--- src/rtl/vga_scan_controller.sv ---
`default_nettype none
// ============================================================================
// Module  : vga_scan_controller
// Brief   : VGA row/col scan generator with vblank-only frame-buffer write
//           arbitration. Define VGA_FRAME_COUNTER_EN to add frame_count[7:0].
// Revision: 1.0 - initial release
// ============================================================================
module vga_scan_controller #(
  parameter int H_ACTIVE = 640,
  parameter int H_TOTAL  = 800,
  parameter int V_ACTIVE = 480,
  parameter int V_TOTAL  = 525,
  parameter int CLK_DIV  = 1
) (
  input  logic       clk,
  input  logic       reset,
  output logic [9:0] row,
  output logic [9:0] col,
  output logic       pixel_tick,
  output logic       active,
  output logic       frame_start,
  input  logic       update_req,
  output logic       update_grant,
  input  logic       update_done,
`ifdef VGA_FRAME_COUNTER_EN
  output logic       update_overrun,
  output logic [7:0] frame_count
`else
  output logic       update_overrun
`endif
);

  localparam logic [9:0] c_h_active = 10'(H_ACTIVE);
  localparam logic [9:0] c_v_active = 10'(V_ACTIVE);
  localparam logic [9:0] c_h_last   = 10'(H_TOTAL - 1);
  localparam logic [9:0] c_v_last   = 10'(V_TOTAL - 1);
  localparam logic [9:0] c_v_pre    = 10'(V_ACTIVE - 1);
  localparam logic [1:0] c_div_last = 2'(CLK_DIV - 1);

  typedef enum logic [1:0] {
    S_IDLE  = 2'd0,
    S_WAIT  = 2'd1,
    S_GRANT = 2'd2
  } state_t;

  state_t     r_state;
  logic [1:0] r_div;
  logic [1:0] w_div_next;
  logic       w_line_end;
  logic       w_vblank_start;
  logic       w_frame_end;

  assign w_div_next     = (r_div == c_div_last) ? 2'd0 : r_div + 2'd1;
  assign w_line_end     = pixel_tick && (col == c_h_last);
  assign w_vblank_start = w_line_end && (row == c_v_pre);
  assign w_frame_end    = w_line_end && (row == c_v_last);
  assign active         = (row < c_v_active) && (col < c_h_active);

  // pixel_tick is decoded from the next divider value so it is high exactly
  // while the divider sits at CLK_DIV-1.
  always_ff @(posedge clk) begin
    if (reset) begin
      r_div       <= 2'd0;
      pixel_tick  <= 1'b0;
      frame_start <= 1'b0;
      row         <= 10'd0;
      col         <= 10'd0;
    end else begin
      r_div       <= w_div_next;
      pixel_tick  <= (w_div_next == c_div_last);
      frame_start <= w_frame_end;
      if (pixel_tick) begin
        if (col == c_h_last) begin
          col <= 10'd0;
          row <= (row == c_v_last) ? 10'd0 : row + 10'd1;
        end else begin
          col <= col + 10'd1;
        end
      end
    end
  end

  always_ff @(posedge clk) begin
    if (reset) begin
      r_state        <= S_IDLE;
      update_grant   <= 1'b0;
      update_overrun <= 1'b0;
    end else begin
      update_overrun <= 1'b0;
      case (r_state)
        S_IDLE: begin
          if (update_req) r_state <= S_WAIT;
        end
        S_WAIT: begin
          if (!update_req) begin
            r_state <= S_IDLE;
          end else if (w_vblank_start) begin
            r_state      <= S_GRANT;
            update_grant <= 1'b1;
          end
        end
        S_GRANT: begin
          // done takes priority over a coincident frame wrap
          if (update_done) begin
            r_state      <= S_IDLE;
            update_grant <= 1'b0;
          end else if (w_frame_end) begin
            r_state        <= S_IDLE;
            update_grant   <= 1'b0;
            update_overrun <= 1'b1;
          end
        end
        default: begin
          r_state      <= S_IDLE;
          update_grant <= 1'b0;
        end
      endcase
    end
  end

`ifdef VGA_FRAME_COUNTER_EN
  always_ff @(posedge clk) begin
    if (reset) begin
      frame_count <= 8'd0;
    end else if (w_frame_end) begin
      frame_count <= frame_count + 8'd1;
    end
  end
`endif

endmodule
`default_nettype wire

--- config.mk ---
export PLATFORM = asap7
export DESIGN_NAME = vga_scan_controller
export DESIGN_NICKNAME = d
export VERILOG_FILES = /design/src/rtl/vga_scan_controller.sv
export SDC_FILE = /design/constraint.sdc
export NUM_CORES = 1
export LEC_CHECK = 0
export BUFFER_PORTS_ARGS = -buffer_cell BUFx2_ASAP7_75t_R
export CORE_UTILIZATION = 31
export CORNER = BC
export CTS_CLUSTER_SIZE = 28
export DETAILED_ROUTE_END_ITERATION = 8
export PLACE_DENSITY = 0.55
export SLEW_MARGIN = 5
export SYNTH_ARGS = -nofsm -noshare
export SYNTH_HDL_FRONTEND = slang
export SYNTH_SLANG_ARGS = --single-unit
--- constraint.sdc ---
# times in ps, capacitances in fF
create_clock -name clk -period 215 [get_ports clk]
set_input_delay 53.75 -clock clk [delete_from_list [all_inputs] [get_ports clk]]
set_output_delay 53.75 -clock clk [all_outputs]
set_load 2 [all_outputs]
==> impl_metrics.ini, run 1 <==
[yosys]
async_flop_share = 0
synth-xor-area-share = 0.0703
synth_area_per_cell_um2 = 0.127
syn-cell-area_um2 = 19.1
ys_types = 27
netlist_instances = 150
synth_area_leaders = DFFHQNx1 (43%), INVx1 (6.7%), AND3x1 (6.0%)
ys_seq_elements = 28
yosysTopAreaCellShare = 0.428
synth_comb_area_leader = simple AND/OR/NAND/NOR gates
syn_nets = 154
synth_compound_area_frac = 0.0879
synth.most_common_cell = INVx1
yosys.area_share.simple = 0.315
synth_flop_cell = DFFHQNx1
ys_seq_area_frac = 0.428
yosysTopAreaCell = DFFHQNx1
yosysWarningCount = 1
synth_common_cells = INVx1 (29), DFFHQNx1 (28), AND3x1 (13)
synth_fa_ha_area_frac = 0

[timing]
min_period_ps = 210
rsz0062_at_grt = false
min_period_over_period = 0.977
fmaxAchievable_ghz = 4.76
fin_worst_skew_ps = 3.86
relSlewSlack = 0.835
finalHoldViolCount = 0
tns_ps = 0
drv_slew = 0
setup_viol = 0
setup_slack_ps = 4.88
worstMarginPinSlew_ps = 52.7
hold_ws_ps = 28.4

[clock_network]
cts_buffers = 3
cts_buffer_depth = 2
cts_hold_buf = 0
cts_tree = built
insertion_delay_ps = 37
path_clk_slew_ps = 34
clkSinkCount = 28
htreeDepth = 1
cts-root-buf = BUFx2

[critical_path]
worstSetupPathType = reg -> out
cp_max_fo = 4
required_ps = 161
arrival_ps = 156
timing.rr.start = col[7]
start_kind = flip-flop
ff2ff_path_depth = 5
startpoint = row[8]
r2r-end = update_grant
crit_end = active
reg2reg_slack_ps = 12
endpoint_kind = primary output

[floorplanning]
core.rowCount = 28
initial_core_util = 0.324
die_y_um = 9.84
core_um2 = 58.8
die_w_um = 9.84
dieArea_um2 = 96.9
io_pins = 29

[grt]
grt_pass1_vias = 1329
grt_max_degree = 15
grt_pass1_wl_um = 561
overflow = 0
track_usage = 0.0436

[route]
drc = 0
routed_wl_um = 339
wl_per_cell_um = 1.39
dr.first_iter.drc_count = 15
drt-pass1-iter-count = 2
num_vias = 1329
detail-route-antenna-nets = 0
vias_per_cell = 5.45

[layout]
finish.net_count = 194
drive_gt1_frac = 0.351
syn_to_final_growth_pct = 23.1
final_area_um2 = 23.5
n_antenna_cell = 0
fillers = 309

[pwr]
power_density_nw_per_um2 = 12500
vdd_drop_max_mv = 3.06
p_total_uw = 293
leakage_nw = 15.3

[placement]
dpl_cell_area_um2 = 22.9
pre_cts_ws_ps = 16.4
numPortBuffers = 28
gp_congestion = 0.508
dp_hpwl_um = 270

[flow_run]
cap_viol_max_count = 0

[worst_hold_path]
hold_class = in -> reg

[run_status]
status = complete, no violations
where the power goes:
group | switching (mW) | internal (mW)
clock network | 0.0567 | 0.0193
registers | 0.00172 | 0.197
logic | 0.00918 | 0.00876
stage by stage:
stage | utilization | instances
2_1_floorplan | - | 150
3_3_place_gp | 0.389 | 237
3_5_place_dp | 0.389 | 237
4_1_cts | 0.394 | 241
5_1_grt | 0.399 | 244
6_report | 0.399 | 244
sequential cells by signal, indices dropped and copies added (netlist names):
signal          count
update_overrun      1
col                10
frame_start         1
pixel_tick          1
row                10
update_grant        1
r_state             2
r_div               2
worst max-delay path, stage by stage (launching register included):
cell	delay [ps]
DFFHQNx2	52
OR3x1	28
OA211x2	24
BUFx3	14
area by class of cell:
class / instances / area (um^2) / area share
well taps: 56 / 1.63 / 0.0696
clock buffers: 3 / 0.219 / 0.00932
flip-flops and latches: 28 / 8.19 / 0.349
multi-input cells: 87 / 9.03 / 0.384
repair buffers: 39 / 3.02 / 0.129
inverters: 31 / 1.39 / 0.0590
routing by layer:
layer	wire length [um]	vias to the layer above	global-route usage	part of all wire
M5	13	0	0.0169	0.038
M7	0	-	0	0
M4	23	19	0.0133	0.068
M2	137	678	0.0937	0.40
M1	-	563	-	-
M6	0	0	0	0
M3	165	69	0.0881	0.49
how the worst min path moves through the flow:
stage | cells past startpoint | start | slack, ps | endpoint
after global routing | 2 | reset | 28 | r_state[1]
after CTS | 2 | reset | 28 | r_state[1]
after global placement | 1 | update_grant | 40 | update_grant
final | 2 | reset | 28 | r_state[1]
after floorplan | 1 | update_grant | 38 | update_grant
after detailed placement | 1 | update_grant | 40 | update_grant
cell usage in the layout (no fill, tap or decap):
| cell | count |
|---|---|
| OAI21x1 | 6 |
| INVx2 | 2 |
| OR2x6 | 1 |
| OA211x2 | 1 |
| AND4x1 | 2 |
| AOI221x1 | 1 |
| XNOR2x2 | 2 |
| BUFx3 | 12 |
| OR4x1 | 5 |
| BUFx2 | 30 |
| NAND2x1 | 8 |
| OR5x1 | 6 |
| AND3x2 | 1 |
| XNOR2x1 | 4 |
| OR3x1 | 12 |
| OR2x2 | 2 |
| OR4x2 | 1 |
| NOR2x1 | 4 |
| AND2x2 | 9 |
| DFFHQNx2 | 2 |
| AOI21x1 | 1 |
| AO21x1 | 5 |
| XOR2x2 | 2 |
| DFFHQNx1 | 26 |
| INVx1 | 29 |
| OA21x2 | 1 |
| AND3x1 | 13 |
kinds of logic (layout without fill, tap and decap cells):
family                 count (synthesis)  after routing
AND/OR/NAND/NOR                       64             64
buffers and inverters                 35             73
flip-flops                            28             28
AO/OA/AOI/OAI                         15             15
XOR/XNOR                               8              8
timing repair:
| action | in CTS | in global routing |
|---|---|---|
| setup endpoints to repair | 1 | 1 |
| pin swaps | 0 | 1 |
| setup buffers | 1 | 3 |
| resized for setup | 1 | 2 |
(Power assumes the default switching activity.)
==> run 2, diff against run 1 <==
TNS_END_PERCENT = 100   (was not set)
clock period = 240 ps   (was 215 ps; I/O delays follow)
==> run 2 against run 1 <==
Against the previous run:
- power fell by 8.0%
- largest cell class unchanged
- combinational power is 18% lower
- clock power is essentially flat
- first-iteration DRC count is 87% higher
- sequential share of layout area grew 1.2 points
- final cell count decreased by 3.7%
- final area down 3.6%
- sequential cell count unchanged
- sequential power fell by 10%
- clock skew fell by 0.56 ps
==> impl_metrics.ini, run 2 (synthesis gave the netlist of run 1 again) <==
[clock_network]
cts_resized = 0
cts_buffers = 3
cts_tree = built
cts_buffer_depth = 2
insertion_delay_ps = 39
clkSinkCount = 28
cts-root-buf = BUFx2
path_clk_slew_ps = 36
htreeDepth = 1
postCtsSetupBuffers = 0
cts_hold_buf = 0

[placement]
pre_cts_ws_ps = 30.1
dp_hpwl_um = 258
numPortBuffers = 28
gp_congestion = 0.535

[timing]
tns_ps = 0
setup_viol = 0
finalHoldViolCount = 0
setup_slack_ps = 15.9
fin_worst_skew_ps = 3.29
worstMarginPinSlew_ps = 54.2
fmaxAchievable_ghz = 4.46
drv_slew = 0
min_period_over_period = 0.934
relSlewSlack = 0.831
min_period_ps = 224
rsz0062_at_grt = false
hold_ws_ps = 32.0

[floorplanning]
io_pins = 29
core_um2 = 58.8
core.rowCount = 28
die_w_um = 9.84
initial_core_util = 0.324
die_y_um = 9.84
dieArea_um2 = 96.9

[critical_path]
critPathSlowestCell = DFFHQNx1
arrival_ps = 164
crit_buf_inv = 1
ff2ff_path_depth = 5
max_stage_delay_ps = 55
required_ps = 180
worstSetupPathType = reg -> out
path_cells = OR3x1 > OA211x2 > BUFx2
start_kind = flip-flop
crit_cells = 3
reg2reg_slack_ps = 28
endpoint_kind = primary output
cp_max_fo = 5
crit_family = flip-flops

[route]
drt-pass1-iter-count = 3
wl_per_cell_um = 1.39
routed_wl_um = 327
detail-route-antenna-nets = 0
drc = 0
dr.first_iter.drc_count = 28
num_vias = 1307
vias_per_cell = 5.56

[grt]
overflow = 0
grt_pass1_wl_um = 551
grt_max_degree = 17
grt_pass1_vias = 1270
track_usage = 0.0431

[worst_hold_path]
hold_class = in -> reg
holdPathStages = 2

[pwr]
power_density_nw_per_um2 = 11900
leakage_nw = 13.7
vdd_drop_max_mv = 2.68

[layout]
drive_gt1_frac = 0.307
mostFrequentLayoutCell = BUFx2
register_area_um2 = 8.16
top_regs = col x10, row x10
n_antenna_cell = 0
layout_common_cells = BUFx2 (31), INVx1 (29), DFFHQNx1 (28), AND3x1 (13), OR3x1 (12)
syn_to_final_growth_pct = 18.7
multi_input_area_um2 = 9.03
fillers = 315
finish.net_count = 184

[run_status]
status = complete, no violations

[flow_run]
cap_viol_max_count = 0
[run 2: cell types whose count changed in the layout (fill, tap and decap cells not counted)]
cell | before | now
BUFx2 | 30 | 31
BUFx3 | 12 | 1
DFFHQNx1 | 26 | 28
DFFHQNx2 | 2 | 0
INVx3 | 0 | 1
[run 2: final timing paths]
| path | endpoint | start |
|---|---|---|
| max reg2reg | col[8] | col[0] |
| min | r_state[1] | reset |
| max | active | row[7] |
| min reg2reg | update_grant | update_grant |
[run 2: report_power, final]
part | leakage (nW) | switching, mW | internal [mW]
registers | 4.59 | 0.00194 | 0.177
clock network | 0.179 | 0.0563 | 0.0199
logic | 8.88 | 0.00759 | 0.00705
[run 2: metrics by stage]
stage | util | std cells | cell area, um^2 | power, mW
2_1_floorplan | - | 150 | 19.1 | 0.196
3_3_place_gp | 0.380 | 231 | 22.3 | 0.200
3_5_place_dp | 0.380 | 231 | 22.3 | 0.200
4_1_cts | 0.385 | 235 | 22.6 | 0.271
5_1_grt | 0.385 | 235 | 22.6 | 0.276
6_report | 0.385 | 235 | 22.6 | 0.270
[run 2: per-layer routing]
metal / share of wire / wire length (um) / vias up / track usage
M2: 0.39 / 128 / 673 / 0.0877
M7: 0 / 0 / - / 0
M3: 0.47 / 155 / 68 / 0.0862
M5: 0.052 / 17 / 0 / 0.0191
M6: 0 / 0 / 0 / 0
M1: - / - / 544 / -
M4: 0.076 / 25 / 22 / 0.0175
[run 2: worst register-to-register path: cells and delay by family, from the launching register on]
family / cells / stage delay [ps]
flip-flops: 1 / 50
AND/OR/NAND/NOR: 4 / 129
XOR/XNOR: 1 / 25
[run 2: final cells by class]
class	instances	area share
Multi-Input combinational cell	87	0.399
Sequential cell	28	0.361
Timing Repair Buffer	29	0.0941
Tap cell	56	0.0722
Inverter	31	0.0612
Clock buffer	3	0.00966
Clock inverter	1	0.00322
==> run 3, diff against run 2 <==
CORE_UTILIZATION = 41   (was 31)
PLACE_DENSITY = 0.68   (was 0.55)
==> run 3 against run 2 <==
Against the previous run:
- wire length down 2.4%
- setup slack better by 2.4 ps
- critical endpoint unchanged
- sequential cell count unchanged
==> impl_metrics.ini, run 3 (synthesis gave the netlist of run 1 again) <==
[grt]
grt_pass1_wl_um = 531
grt_max_degree = 16
grt_pass1_vias = 1268
track_usage = 0.0524
overflow = 0

[clock_network]
cts_hold_buf = 0
insertion_delay_ps = 38
htreeDepth = 1
cts_tree = built
postCtsSetupBuffers = 0
clkSinkCount = 28
path_clk_slew_ps = 34
cts_buffers = 3
cts_resized = 0
cts-root-buf = BUFx2
cts_buffer_depth = 2

[route]
detail-route-antenna-nets = 0
wl_per_cell_um = 1.41
dr_wl_m3_um = 157
drt-pass1-iter-count = 2
wl_m2_um = 130
dr.first_iter.drc_count = 17
drc = 0
m4WireLength_um = 16
num_vias = 1301
vias_per_cell = 5.73
routed_wl_um = 319

[timing]
fmaxAchievable_ghz = 4.51
setup_slack_ps = 18.4
tns_ps = 0
drv_slew = 0
fin_worst_skew_ps = 3.20
setup_viol = 0
rsz0062_at_grt = false
min_period_ps = 222
relSlewSlack = 0.826
finalHoldViolCount = 0
min_period_over_period = 0.924
worstMarginPinSlew_ps = 55.6

[layout]
layout_common_cells = BUFx2 (31), INVx1 (29), DFFHQNx1 (28), AND3x1 (13), OR3x1 (12)
n_antenna_cell = 0
finish.net_count = 184
top_regs = col x10, row x10
mostFrequentLayoutCell = BUFx2
final_core_util = 0.513
drive_gt1_frac = 0.307
stdcell_count = 227
fillers = 254
syn_to_final_growth_pct = 17.7

[critical_path]
path_cells = OR3x1 > OA211x2 > BUFx2
crit_family = flip-flops
max_stage_delay_ps = 54
worstSetupPathType = reg -> out
endpoint_kind = primary output
start_kind = flip-flop
critPathSlowestCell = DFFHQNx1
arrival_ps = 162
cp_max_fo = 5
required_ps = 180
crit_buf_inv = 1

[floorplanning]
core.rowCount = 24
dieArea_um2 = 77.8
die_w_um = 8.82
die_y_um = 8.82
core_um2 = 43.7
initial_core_util = 0.436
io_pins = 29

[pwr]
sw_frac_of_total = 0.229
p_total_uw = 274
p_int_uw = 211
vdd_drop_max_mv = 2.75
power_frac_clock = 0.293
leakage_nw = 13.7
power_switching_uw = 62.7
power_density_nw_per_um2 = 12200
p_comb_frac = 0.054
power_frac_seq = 0.653

[worst_hold_path]
hold_class = in -> reg

[flow_run]
cap_viol_max_count = 0

[run_status]
status = complete, no violations

[placement]
gp_congestion = 0.502
dp_hpwl_um = 253
pre_cts_ws_ps = 29.9
place_inst = 223
numPortBuffers = 28
[run 3: cell count changes in the layout (fill, tap and decap cells not counted)]
cell,before,now
INVx3,1,0
BUFx4f,0,1
[run 3: worst paths after layout]
kind             from    endpoint  slack (ps)  depth (start not counted)
min             reset  r_state[1]          34                          2
max reg2reg    col[0]      col[8]          28                          5
max            row[7]      active          18                          3
min reg2reg  r_div[0]    r_div[0]          44                          1
[run 3: worst reg2reg max path: stages (launching register included)]
cell and delay [ps]:
DFFHQNx1 50, OR5x1 46, OR2x6 28, OR4x1 38, XNOR2x2 25, AND3x1 18
[run 3: cell type report]
class	instances	area, um^2	share of cell area
clock buffer	4	0.335	0.0149
sequential	28	8.16	0.364
inverter	31	1.39	0.0617
multi-input combinational	87	9.03	0.402
tap	48	1.40	0.0624
timing repair buffer	29	2.13	0.0949
[run 3: metal layers]
metal	track usage	vias up	share of wire
M7	0	-	0
M6	0	0	0
M5	0.0206	0	0.044
M4	0.0160	21	0.050
M3	0.105	44	0.49
M2	0.113	694	0.41
M1	-	542	-
[run 3: power groups by stage]
stage	combinational [mW]	clock [mW]	sequential [mW]
after floorplan	0.0109	0	0.185
after global placement	0.0147	0	0.185
after detailed placement	0.0149	0	0.186
after CTS	0.0150	0.0808	0.179
after global routing	0.0155	0.0848	0.179
final	0.0148	0.0802	0.179
[run 3: through the flow]
| step | area [um^2] | hold slack, ps |
|---|---|---|
| after floorplan | 19.1 | 37.8 |
| after global placement | 22.1 | 40.1 |
| after detailed placement | 22.1 | 42.1 |
| after CTS | 22.4 | 33.9 |
| after global routing | 22.4 | 33.9 |
| final | 22.4 | 33.8 |
